## config.mk

```make
export PLATFORM = asap7
export DESIGN_NAME = uart_pattern_sequencer
export DESIGN_NICKNAME = d
export VERILOG_FILES = /design/src/rtl/uart_pattern_sequencer.sv
export SDC_FILE = /design/constraint.sdc
export NUM_CORES = 1
export LEC_CHECK = 0
export ABC_AREA = 1
export CORE_MARGIN = 3
export CORE_UTILIZATION = 60
export CORNER = BC
export DETAILED_ROUTE_END_ITERATION = 16
export DONT_BUFFER_PORTS = 1
export PLACE_DENSITY_LB_ADDON = 0.3
export SYNTH_ARGS = -nofsm -noshare
export SYNTH_HDL_FRONTEND = slang
export SYNTH_SLANG_ARGS = --single-unit
```

## constraint.sdc

```tcl
# times in ps, capacitances in fF
create_clock -name clk_raw -period 210 [get_ports clk_raw]
set_input_delay 10.5 -clock clk_raw [delete_from_list [all_inputs] [get_ports clk_raw]]
set_output_delay 10.5 -clock clk_raw [all_outputs]
set_load 2 [all_outputs]
```

## src/rtl/uart_pattern_sequencer.sv

```systemverilog
// uart_pattern_sequencer: emits a repeating byte pattern to a UART transmitter
// over a four-phase req/ack handshake, paced by an internal tick.
// Optional build macro: SEQ_LFSR_EN selects an 8-bit Galois LFSR pattern
// (DATA_W must be 8) instead of the START_VAL..END_VAL ramp.
//
// state    | meaning
// ---------+---------------------------------------------------
// IDLE     | load the first pattern value
// REQ      | raise tx_req for the current value
// WAIT_ACK | hold tx_req until the transmitter acknowledges
// WAIT_REL | wait for tx_ack to drop (four-phase completion)
// HOLD     | wait for auto_en or a button advance

module uart_pattern_sequencer #(
   parameter int unsigned       DATA_W    = 8,
   parameter int unsigned       TICK_DIV  = 1160,
   parameter logic [DATA_W-1:0] START_VAL = 'h41,
   parameter logic [DATA_W-1:0] END_VAL   = 'h5A,
   parameter int unsigned       STEP      = 1,
   parameter int unsigned       DEB_BITS  = 17
) (
   input  logic              clk_raw,
   input  logic              rst_n,
   input  logic              next_raw,
   input  logic              auto_en,
   input  logic              tx_ack,
   output logic              tx_req,
   output logic [DATA_W-1:0] tx_data,
   output logic              tick,
   output logic [15:0]       sent_cnt
);

   typedef enum logic [2:0] {IDLE, REQ, WAIT_ACK, WAIT_REL, HOLD} state_e;

   localparam logic [11:0]     TICK_LAST = 12'(TICK_DIV - 1);
   localparam logic [DATA_W:0] STEP_W    = (DATA_W + 1)'(STEP);
`ifdef SEQ_LFSR_EN
   localparam logic [7:0]        SEED8 = (START_VAL[7:0] == 8'h00) ? 8'h01 : START_VAL[7:0];
   localparam logic [DATA_W-1:0] SEED  = DATA_W'(SEED8);
`else
   localparam logic [DATA_W-1:0] SEED  = START_VAL;
`endif

   logic [1:0]          rst_sync_q;
   logic                run;
   logic [11:0]         tick_cnt_q;
   logic [DEB_BITS-1:0] deb_cnt_q;
   logic                sync1_q, sync2_q, btn_q, adv_q;
   logic                tick_w, adv_pulse;
   state_e              state_q, state_d;
   logic                tx_req_q, tx_req_d;
   logic [DATA_W-1:0]   tx_data_q, tx_data_d, nxt_val;
   logic [15:0]         sent_cnt_q, sent_cnt_d;
   logic                pend_q, pend_d;

   assign run       = rst_sync_q[1];
   assign tick_w    = run && (tick_cnt_q == TICK_LAST);
   assign adv_pulse = adv_q & tick_w;

   // Reset release is synchronised; assertion stays asynchronous.
   always_ff @(posedge clk_raw or negedge rst_n) begin
      if (!rst_n) rst_sync_q <= 2'b00;
      else        rst_sync_q <= {rst_sync_q[0], 1'b1};
   end

   // Free-running tick divider, held at zero until reset release is synchronised.
   always_ff @(posedge clk_raw or negedge rst_n) begin
      if (!rst_n)      tick_cnt_q <= '0;
      else if (!run)   tick_cnt_q <= '0;
      else if (tick_w) tick_cnt_q <= '0;
      else             tick_cnt_q <= tick_cnt_q + 12'd1;
   end

   // Button synchroniser, slow re-sampler and one-tick rising-edge advance pulse.
   always_ff @(posedge clk_raw or negedge rst_n) begin
      if (!rst_n) begin
         sync1_q   <= 1'b0;
         sync2_q   <= 1'b0;
         btn_q     <= 1'b0;
         adv_q     <= 1'b0;
         deb_cnt_q <= '0;
      end else begin
         sync1_q <= next_raw;
         sync2_q <= sync1_q;
         if (run) deb_cnt_q <= deb_cnt_q + 1'b1;
         if (run && (&deb_cnt_q)) begin
            btn_q <= sync2_q;
            if (sync2_q && !btn_q) adv_q <= 1'b1;
            else if (tick_w)       adv_q <= 1'b0;
         end else if (tick_w) begin
            adv_q <= 1'b0;
         end
      end
   end

   // Next pattern value.
`ifdef SEQ_LFSR_EN
   always_comb begin
      logic [7:0] cur8;
      cur8    = tx_data_q[7:0];
      nxt_val = DATA_W'({1'b0, cur8[7:1]} ^ (cur8[0] ? 8'hB8 : 8'h00));
   end
`else
   always_comb begin
      logic [DATA_W:0] sum;
      sum = {1'b0, tx_data_q} + STEP_W;
      if ((tx_data_q >= END_VAL) || sum[DATA_W]) nxt_val = START_VAL;
      else                                       nxt_val = sum[DATA_W-1:0];
   end
`endif

   // FSM and datapath registers.
   always_ff @(posedge clk_raw or negedge rst_n) begin
      if (!rst_n) begin
         state_q    <= IDLE;
         tx_req_q   <= 1'b0;
         tx_data_q  <= START_VAL;
         sent_cnt_q <= '0;
         pend_q     <= 1'b0;
      end else begin
         state_q    <= state_d;
         tx_req_q   <= tx_req_d;
         tx_data_q  <= tx_data_d;
         sent_cnt_q <= sent_cnt_d;
         pend_q     <= pend_d;
      end
   end

   // FSM next-state logic; only advances on tick cycles.
   always_comb begin
      state_d    = state_q;
      tx_req_d   = tx_req_q;
      tx_data_d  = tx_data_q;
      sent_cnt_d = sent_cnt_q;
      pend_d     = pend_q;
      if (tick_w) begin
         unique case (state_q)
            IDLE: begin
               tx_data_d = SEED;
               state_d   = REQ;
            end
            REQ: begin
               tx_req_d = 1'b1;
               state_d  = WAIT_ACK;
            end
            WAIT_ACK: begin
               if (tx_ack) begin
                  tx_req_d   = 1'b0;
                  sent_cnt_d = sent_cnt_q + 16'd1;
                  state_d    = WAIT_REL;
               end
            end
            WAIT_REL: begin
               if (!tx_ack) state_d = HOLD;
            end
            HOLD: begin
               if (auto_en || pend_q || adv_pulse) begin
                  tx_data_d = nxt_val;
                  pend_d    = 1'b0;
                  state_d   = REQ;
               end
            end
            default: state_d = IDLE;
         endcase
         // Presses outside HOLD are remembered once; extra presses collapse into it.
         if (adv_pulse && (state_q != HOLD)) pend_d = 1'b1;
      end
   end

   assign tx_req   = tx_req_q;
   assign tx_data  = tx_data_q;
   assign sent_cnt = sent_cnt_q;
   assign tick     = tick_w;

endmodule

```

======== After elaboration in Yosys (flattened, before gate mapping) ========
Cells that the tools add are included.
word-level totals
  output and inout bits ................... 26
  register bits ........................... 64
  input port bits ......................... 5
  logic and storage cells ................. 63
operators by class
  equal/unequal tests ..................... 9
  magnitude comparators ................... 1
  reductions and logical operators ........ 19
  bitwise logic cells ..................... 1
  add/sub/neg operators ................... 4
  multiplexer cells ....................... 17
operators by type and width
  operator                 number
  $mux W12                 2
  $add A17 B1 Y17 const B  1
  $reduce_and A17 Y1       1
  $add A16 B1 Y16 const B  1
  $mux W8                  2
  $pmux W8 S2              1
  $pmux W3 S5              1
  $add A12 B1 Y12 const B  1
  $eq A12 B11 Y1 const B   1
  $reduce_and A3 Y1        4
  $add A8 B1 Y9 const B    1
  $mux W3                  3
  $ge A8 B7 Y1 const B     1
  $reduce_bool A2 Y1       4
  $mux W1                  7
  $eq A3 B2 Y1 const B     2
  $ne A2 B2 Y1 const B     3
  $logic_and A1 B1 Y1      4
  $reduce_and A4 Y1        1
  $eq A3 B1 Y1 const B     1
  $eq A3 B3 Y1 const B     1
  $logic_not A3 Y1         1
  $logic_or A1 B1 Y1       3
  $ne A3 B3 Y1 const B     1
  other kinds (3)          3

======== Logic depth before layout (Yosys ltp) ========
Gate-level depths: netlist of the first run.
  word-level depth ........................ 7
  depth in mapped cells ................... 9
  mapped depth without buffers ............ 9

======== Worst setup path before layout of the first run ========
OpenSTA, ideal clock, no wires.
  path type ............................... register to register
  start point ............................. register tick_cnt_q[10]
  end point ............................... register sent_cnt_q[2] (netlist: sent_cnt[2])
  buffers on the path ..................... 0
  required time ........................... 195.3 ps
  clock period less this slack ............ 193.2 ps
  arrival time ............................ 178.5 ps
  path slack .............................. 16.8 ps
  stages on the path, launching flop included .. 8
  path through ............................ DFFASRHQNx1 > INVx1 > NAND3x1 > INVx1 > NAND3x2 > NOR2x2 > NAND2x1 > XOR2x2
between the ends
  longest elaborated chain between the ends .. 3
RTL lines
  what                         line  RTL
  start: declaration           46    logic [11:0] tick_cnt_q;
  start signal: assignment     71    else tick_cnt_q <= tick_cnt_q + 12'd1;
  $eq A12 B11 Y1               57    assign tick_w = run && (tick_cnt_q == TICK_LAST);
  $logic_and A1 B1 Y1          57
  $reduce_and A3 Y1 (no line)  n/a
  end signal: assignment       124   sent_cnt_q <= sent_cnt_d;
  end: declaration             53    logic [15:0] sent_cnt_q, sent_cnt_d;
Every way passes these cells.
A chain may end at the register's enable or synchronous reset.

======== Worst setup path in the final report of the first run ========
  start point ............................. register tick_cnt_q[4]
  end point ............................... register sent_cnt_q[9] (netlist: sent_cnt[9])
Same word-level chain as after synthesis.

==> results of run 1 <==
cell type report:
| cell class | instances | share of cell area, % |
|---|---|---|
| Multi-Input combinational cell | 279 | 46.2 |
| Clock buffer | 14 | 2.55 |
| Inverter | 72 | 4.79 |
| Tap cell | 70 | 3.05 |
| Clock inverter | 1 | 0.109 |
| Tie cell | 65 | 4.25 |
| Sequential cell | 63 | 35.7 |
| Timing Repair Buffer | 26 | 3.40 |
logic make-up (layout without fill, tap and decap cells):
| group | after synthesis | in the layout | synth area share [%] |
|---|---|---|---|
| xor+xnor | 29 | 29 | 7.93 |
| buf+inv | 80 | 113 | 6.72 |
| flops | 63 | 63 | 40.6 |
| other cells | 2 | 65 | 0.149 |
| simple gates | 195 | 195 | 34.3 |
| compound gates | 55 | 55 | 10.2 |
power by group:
group / internal (mW) / switching [mW] / total (mW)
Combinational: 0.0552 / 0.0708 / 0.126
Clock: 0.198 / 0.164 / 0.361
Sequential: 0.341 / 0.0223 / 0.363
Total: 0.594 / 0.257 / 0.851
registers in the layout, summed over array words and instances (netlist names):
signal / count
tx_req: 1
sync2_q: 1
sent_cnt: 16
sync1_q: 1
pend_q: 1
state_q: 3
rst_sync_q: 2
btn_q: 1
deb_cnt_q: 17
adv_q: 1
tx_data: 7
tick_cnt_q: 12
layout by cell type (no fill, tap or decap), types with 19 or more instances in the layout:
cell	n
AND3x1	19
NAND2x1	58
OAI21x1	22
NOR2x1	54
NAND3x1	23
DFFASRHQNx1	63
XOR2x2	26
INVx1	69
TIEHIx1	64
worst register-to-register path: stages (launching register included):
cell,delay (ps)
DFFASRHQNx1,56
NAND3x1,32
INVx1,18
NAND3x2,24
NOR2x2,21
NAND2x1,14
XOR2x2,26
path summary, 6_finish.rpt:
check | startpoint | end | slack (ps) | depth (start not counted)
max in group asynchronous | rst_n | tx_data[6] | 144 | 1
min in group clk_raw | tx_ack | tx_req | 10 | 5
setup reg to reg | tick_cnt_q[4] | sent_cnt[9] | 8 | 6
setup / recovery | tick_cnt_q[4] | sent_cnt[9] | 8 | 6
hold reg to reg | sync1_q | sync2_q | 31 | 1
hold / removal | rst_n | tick_cnt_q[7] | -0.2 | 1
per-layer routing:
layer / global-route usage, % / vias to the layer above / part of all wire, %
M7: 0 / - / 0
M6: 0 / 0 / 0
M5: 1.63 / 0 / 2.9
M4: 2.09 / 34 / 9.9
M3: 10.6 / 146 / 54
M2: 9.16 / 2003 / 33
M1: - / 1424 / -
what timing repair did:
action | in CTS | in global routing
hold buffers | 8 | 0
setup buffers | 0 | 1
hold endpoints to repair | 69 | 0
setup endpoints to repair | 0 | 1
stage by stage:
stage / hold WS (ps) / std cells
after floorplan: -15.3 / 487
after global placement: 0.637 / 566
after detailed placement: 0.637 / 566
after CTS: 6.18 / 589
after global routing: 6.10 / 590
final: -0.245 / 590
==> results.cfg, run 1 <==
[layout]
nFillCells = 487
drive_gt1_share_pct = 20.8
synthToLayoutAreaGrowth_pct = 13.8
num-nets-final = 521
n_antenna_cell = 0
post-route-util_pct = 72.0
regArea_um2 = 23.9
multiInputGateArea_um2 = 30.9
final_cell_area_um2 = 66.9

[place]
place_area_um2 = 64.5
place_hpwl_um = 753
place_ws_ps = 9.41
gp_congestion = 0.545
io_buffers = 0

[drt]
routed_wl_um = 957
drc = 0
ant_nets = 0
wl_m4_um = 95
avgRoutedWirePerCell_um = 1.62
vias = 3607
wl_m2_um = 315
first_pass_iters = 4
drt-vias-per-instance = 6.11
route.m3.wl_um = 518
drtIter0Drc = 39

[setup_path]
crit_slowest_cell = DFFASRHQNx1
crit_type = register to register
cp_max_fo = 6
crit_arrival_ps = 236
crit_path_end_kind = register
critPathBufInv = 1
crit_path_start_kind = register
cpPeakStageDelay_ps = 56
cp_top_family = simple AND/OR/NAND/NOR gates
cp.required_ps = 244
crit_chain = NAND3x1, INVx1, NAND3x2, NOR2x2, NAND2x1, XOR2x2

[clock_tree]
cts_tree = built
cts_buffers = 9
cts_resized = 0
clk_pin_slew_ps = 23
clock_latency_ps = 46
root_buffer = BUFx2
clock-sinks = 63
cts_max_path_buffers = 2
htreeDepth = 3

[global_route]
grt_pass1_vias = 3554
grt_max_degree = 64
grt_pass1_wl_um = 1610
gr-total-overflow = 0
grt_util_all_layers_pct = 4.85

[floorplanning]
die_w_um = 15.9
rows = 35
core_um2 = 92.9
start_util_pct = 63.3
die_h_um = 15.9
io_pins = 31
die_area_um2 = 253

[timing]
final_hold_viol_count = 1
min_period_ps = 202
hold_ws_ps = -0.245
fmax_ghz = 4.96
setup_viol = 0
fin_setup_tns_ps = 0
finalWorstSetupSlack_ps = 8.34
fin_crit_sh_pct = 96.0
finClkSkew_ps = 4.32
worst-slew-pin-transition_ps = 218
final_max_slew_viol_count = 0
rsz0062_at_grt = no
max-slew-margin-rel_pct = 31.9

[logic_synthesis]
synth_commonest_cells = INVx1, DFFASRHQNx1, NAND2x1, NOR2x1, XOR2x2
ys_async_sr_fraction_pct = 100
syn_inst = 424
synthFlopType = DFFASRHQNx1
seq_area_frac_synth_pct = 40.6
post-synth-top-count-cell = INVx1
netlist_top_cells_area = DFFASRHQNx1, NAND2x1, NOR2x1
synth_largest_area_cell = DFFASRHQNx1
netlist_area_um2 = 58.8
post_synth_num_cell_types = 32
yosysWarnings = 1
ys_ff_latch = 63
synthDominantCellAreaShare_pct = 40.6
avgSynthCellArea_um2 = 0.139

[pwr]
peakVddDrop_uv = 5550
leakagePower_nw = 35.2
powerDensity_nw_per_um2 = 12700
finalPower_uw = 851

[run_status]
status = finished with violations
violations = negative hold slack

[min_path]
hold_class = input port to async pin

[job]
maxCapViolCount = 0
(Power assumes the default switching activity.)
==> inputs of run 2 (changes only) <==
--- a/config.mk
+++ b/config.mk
@@ -7,7 +7,7 @@
 export LEC_CHECK = 0
 export ABC_AREA = 1
 export CORE_MARGIN = 3
-export CORE_UTILIZATION = 60
+export CORE_UTILIZATION = 57
 export CORNER = BC
 export DETAILED_ROUTE_END_ITERATION = 16
 export DONT_BUFFER_PORTS = 1
==> constraint.sdc (replaced) <==
# times in ps, capacitances in fF
create_clock -name clk_raw -period 163 [get_ports clk_raw]
set_input_delay 0 -clock clk_raw [delete_from_list [all_inputs] [get_ports clk_raw]]
set_output_delay 0 -clock clk_raw [all_outputs]
set_load 2 [all_outputs]
==> results.cfg, run 2 (synthesis results as in run 1) <==
[clock_tree]
htreeDepth = 3
cts_buffers = 9
cts_tree = built
clk_pin_slew_ps = 26
clock_latency_ps = 46
root_buffer = BUFx2
clock-sinks = 63
cts_max_path_buffers = 2

[layout]
synthToLayoutAreaGrowth_pct = 32.3
final_cells = 686
drive_gt1_share_pct = 38.1
nFillCells = 423
n_antenna_cell = 0
num-nets-final = 615
final_cell_mix = BUFx3, TIEHIx1, DFFASRHQNx1
post-route-util_pct = 79.2
top_register = deb_cnt_q
mostFrequentLayoutCell = BUFx3
final_cell_area_um2 = 77.8
largest_register_ffs = 17

[setup_path]
crit_path_start_kind = register
r2r_start = tick_cnt_q[4]
crit_path_end_kind = register
cp.required_ps = 194
rrSetupSlack_ps = -23
crit_start = tick_cnt_q[4]
crit_arrival_ps = 217
r2r_cells = 8
crit_type = register to register
regToRegEndpoint = sent_cnt[4]
cp_max_fo = 7

[floorplanning]
die_w_um = 16.2
rows = 36
io_pins = 31
die_h_um = 16.2
die_area_um2 = 261
start_util_pct = 59.9
core_um2 = 98.2

[place]
place_area_um2 = 71.6
dp.cells = 642
gp_congestion = 0.554
io_buffers = 0
place_ws_ps = -21.1
place_hpwl_um = 819

[timing]
final_max_slew_viol_count = 0
worst-slew-pin-transition_ps = 231
finClkSkew_ps = 4.68
min_period_ps = 186
fin_crit_sh_pct = 114
hold_ws_ps = -3.14
final_hold_viol_count = 2
setup_viol = 42
finalWorstSetupSlack_ps = -23.0
rsz0062_at_grt = yes
fin_setup_tns_ps = -601
max-slew-margin-rel_pct = 27.8
fmax_ghz = 5.38

[drt]
avgRoutedWirePerCell_um = 1.61
vias = 4024
drtIter0Drc = 65
drt-vias-per-instance = 5.87
routed_wl_um = 1100
wl_m4_um = 99
wl_m2_um = 386
first_pass_iters = 4
ant_nets = 0
route.m3.wl_um = 596
drc = 0

[global_route]
grt_pass1_wl_um = 1800
grt_util_all_layers_pct = 5.11
grt_pass1_vias = 3872
gr-total-overflow = 0
grt_max_degree = 64

[min_path]
hold_class = input port to async pin

[pwr]
leakagePower_nw = 50.0
powerDensity_nw_per_um2 = 14000
pwr-share-seq_pct = 42.7
finalPower_mw = 1.09
p_int_uw = 748
p_sw_share_pct = 31.3
peakVddDrop_uv = 5260
p_comb_share_pct = 19.4
p_switching_uw = 341
p_clk_share_pct = 37.8

[job]
maxCapViolCount = 0

[run_status]
violations = negative hold slack, negative setup slack
status = finished with violations
[run 2: cell count changes in the layout (fill, tap and decap cells not counted), sizes merged]
| cell | before | now |
|---|---|---|
| BUF | 40 | 133 |
| INV | 73 | 74 |
[run 2: cell type report]
cell class	count	area [um^2]	share of cell area (%)
multi-input combinational	279	32.8	42.2
sequential	63	23.9	30.7
timing repair buffer	120	11.2	14.4
inverter	72	3.38	4.35
tie	65	2.84	3.66
tap	72	2.10	2.70
clock buffer	13	1.41	1.82
clock inverter	2	0.146	0.187
[run 2: power groups by stage]
stage / Clock (mW) / Combinational [mW] / Sequential, mW
floorplan: 0 / 0.138 / 0.478
global placement: 0 / 0.169 / 0.477
detailed placement: 0 / 0.171 / 0.478
CTS: 0.413 / 0.207 / 0.466
global route: 0.433 / 0.224 / 0.469
finish: 0.412 / 0.211 / 0.466
[run 2: worst max-delay path, cell delays in order, from the launching register on]
cell         delay [ps]
DFFASRHQNx1          50
AND2x2               21
NAND2x1              13
NOR2x2               12
NAND2x2              14
NOR2x2               18
BUFx6f               20
NOR2x1                8
AO21x2               12
[run 2: timing repair]
action,CTS,global route
cloned,2,0
hold buffers,11,0
hold endpoints to repair,88,0
endpoints found under the setup margin,42,46
gates resized for setup,28,18
pin swaps,27,21
setup buffers,11,6
[run 2: worst max path at each step]
stage,to,slack [ps],cells past startpoint
2_1_floorplan,sent_cnt[5],-30,7
3_3_place_gp,sent_cnt[3],-18,8
3_5_place_dp,sent_cnt[10],-21,8
4_1_cts,sent_cnt[9],-22,7
5_1_grt,sent_cnt[12],-28,8
6_report,sent_cnt[4],-23,8
[run 2: routing by layer]
layer	up-vias	share of wire (%)	global-route usage [%]
M7	-	0	0
M6	0	0	0
M5	0	1.9	1.16
M4	26	9.0	1.96
M3	148	54	11.1
M2	2240	35	10.4
M1	1610	-	-
==> inputs of run 3 (changes only) <==
--- a/config.mk
+++ b/config.mk
@@ -7,7 +7,7 @@
 export LEC_CHECK = 0
 export ABC_AREA = 1
 export CORE_MARGIN = 3
-export CORE_UTILIZATION = 57
+export CORE_UTILIZATION = 60
 export CORNER = BC
 export DETAILED_ROUTE_END_ITERATION = 16
 export DONT_BUFFER_PORTS = 1
@@ -15,3 +15,4 @@
 export SYNTH_ARGS = -nofsm -noshare
 export SYNTH_HDL_FRONTEND = slang
 export SYNTH_SLANG_ARGS = --single-unit
+export TNS_END_PERCENT = 100
==> constraint.sdc (replaced) <==
# times in ps, capacitances in fF
create_clock -name clk_raw -period 200 [get_ports clk_raw]
set_input_delay 0 -clock clk_raw [delete_from_list [all_inputs] [get_ports clk_raw]]
set_output_delay 0 -clock clk_raw [all_outputs]
set_load 2 [all_outputs]
==> results.cfg, run 3 (synthesis results as in run 1) <==
[run_status]
status = finished with violations
violations = negative hold slack

[setup_path]
crit_path_end_kind = register
r2r_start = tick_cnt_q[1]
crit_start = tick_cnt_q[1]
crit_slowest_cell = DFFASRHQNx1
cp.depth = 9
cp.required_ps = 232
crit_path_start_kind = register
crit_chain = NOR2x2, NAND2x2, NOR2x2, NAND2x2, BUFx3, NOR2x1, NAND2x1, OAI21x1, NAND2x1
crit_type = register to register
critPathBufInv = 1
cpPeakStageDelay_ps = 52
crit_arrival_ps = 227
r2r_cells = 9
cp_top_family = simple AND/OR/NAND/NOR gates
cp_max_fo = 5

[drt]
first_pass_iters = 4
route.m3.wl_um = 541
wl_m2_um = 367
vias = 3771
routed_wl_um = 1030
ant_nets = 0
drc = 0
drt-vias-per-instance = 6.20
drtIter0Drc = 56
avgRoutedWirePerCell_um = 1.70
wl_m4_um = 92

[pwr]
finalPower_uw = 889
powerDensity_nw_per_um2 = 13000
p_sw_share_pct = 30.2
peakVddDrop_uv = 4050
p_switching_uw = 268
p_comb_share_pct = 15.3
pwr-share-seq_pct = 43.0
leakagePower_nw = 37.5
p_clk_share_pct = 41.7
p_int_uw = 621

[timing]
finClkSkew_ps = 3.64
fin_crit_sh_pct = 97.3
final_hold_viol_count = 6
setup_viol = 0
rsz0062_at_grt = no
final_max_slew_viol_count = 0
max-slew-margin-rel_pct = 22.2
hold_ws_ps = -9.35
worst-slew-pin-transition_ps = 249
min_period_ps = 195
fin_setup_tns_ps = 0
fmax_ghz = 5.14

[layout]
largest_register_ffs = 17
num-nets-final = 539
nFillCells = 482
top_register = deb_cnt_q
mostFrequentLayoutCell = INVx1
synthToLayoutAreaGrowth_pct = 16.5
regArea_um2 = 23.9
multiInputGateArea_um2 = 30.9
drive_gt1_share_pct = 23.8
final_cell_mix = INVx1, TIEHIx1, DFFASRHQNx1
n_antenna_cell = 0
post-route-util_pct = 73.7

[place]
place_hpwl_um = 801
gp_congestion = 0.561
io_buffers = 0

[global_route]
grt_pass1_wl_um = 1700
grt_max_degree = 64
gr-total-overflow = 0
grt_pass1_vias = 3623
grt_util_all_layers_pct = 5.09

[floorplanning]
rows = 35
die_area_um2 = 253
die_h_um = 15.9
die_w_um = 15.9
core_um2 = 92.9
io_pins = 31
start_util_pct = 63.3

[clock_tree]
clock-sinks = 63
clock_latency_ps = 45
cts_buffers = 9
root_buffer = BUFx2
htreeDepth = 3
cts_max_path_buffers = 2
clk_pin_slew_ps = 22
cts_tree = built

[job]
maxCapViolCount = 0

[min_path]
hold_class = input port to async pin
run 3: cell type report:
class / instances / area share, %
Sequential cell: 63 / 34.9
Multi-Input combinational cell: 279 / 45.2
Clock buffer: 14 / 2.43
Tie cell: 65 / 4.15
Inverter: 72 / 4.71
Timing Repair Buffer: 44 / 5.58
Clock inverter: 1 / 0.106
Tap cell: 70 / 2.98
run 3: worst reg2reg max path, delay by kind of cell (launching register included):
| kind | cells | stage delay (ps) |
|---|---|---|
| buffers and inverters | 1 | 18 |
| AOI/OAI and AO/OA | 1 | 11 |
| and+or+nand+nor | 7 | 102 |
| DFF | 1 | 52 |
run 3: timing repair:
action | 4_1_cts | 5_1_grt
hold endpoints to repair | 82 | 0
resized for setup | 0 | 3
endpoints found under the setup margin | 0 | 14
hold buffers | 12 | 0
setup buffers | 0 | 5
run 3: final timing paths:
check | end | slack [ps]
worst max-delay path | state_q[1] | 5
worst min-delay path | tick_cnt_q[10] | -9
worst max register to register | state_q[1] | 5
worst min register to register | rst_sync_q[1] | 31
max in group asynchronous | tx_data[6] | 98
min in group clk_raw | tx_req | 3
run 3: power groups by stage:
stage,Sequential (mW),Combinational [mW],Clock (mW)
4_1_cts,0.382,0.134,0.374
5_1_grt,0.384,0.145,0.388
2_1_floorplan,0.390,0.111,0
3_5_place_dp,0.392,0.120,0
3_3_place_gp,0.391,0.118,0
6_report,0.382,0.136,0.371
run 3: routing by layer:
metal	up-vias	track usage [%]
M1	1461	-
M2	2112	10.3
M3	170	11.0
M4	26	1.74
M5	2	1.55
M6	0	0
M7	-	0
run 3: per-stage QoR:
step / cell area, um^2 / hold WS [ps] / instances / worst slack [ps]
2_1_floorplan: 61.6 / -25.8 / 487 / 6.83
3_3_place_gp: 65.3 / -9.87 / 576 / 8.62
3_5_place_dp: 65.3 / -9.86 / 576 / 4.02
4_1_cts: 67.9 / 1.71 / 603 / 2.28
5_1_grt: 68.5 / 1.26 / 608 / 0.215
6_report: 68.5 / -9.35 / 608 / 5.47
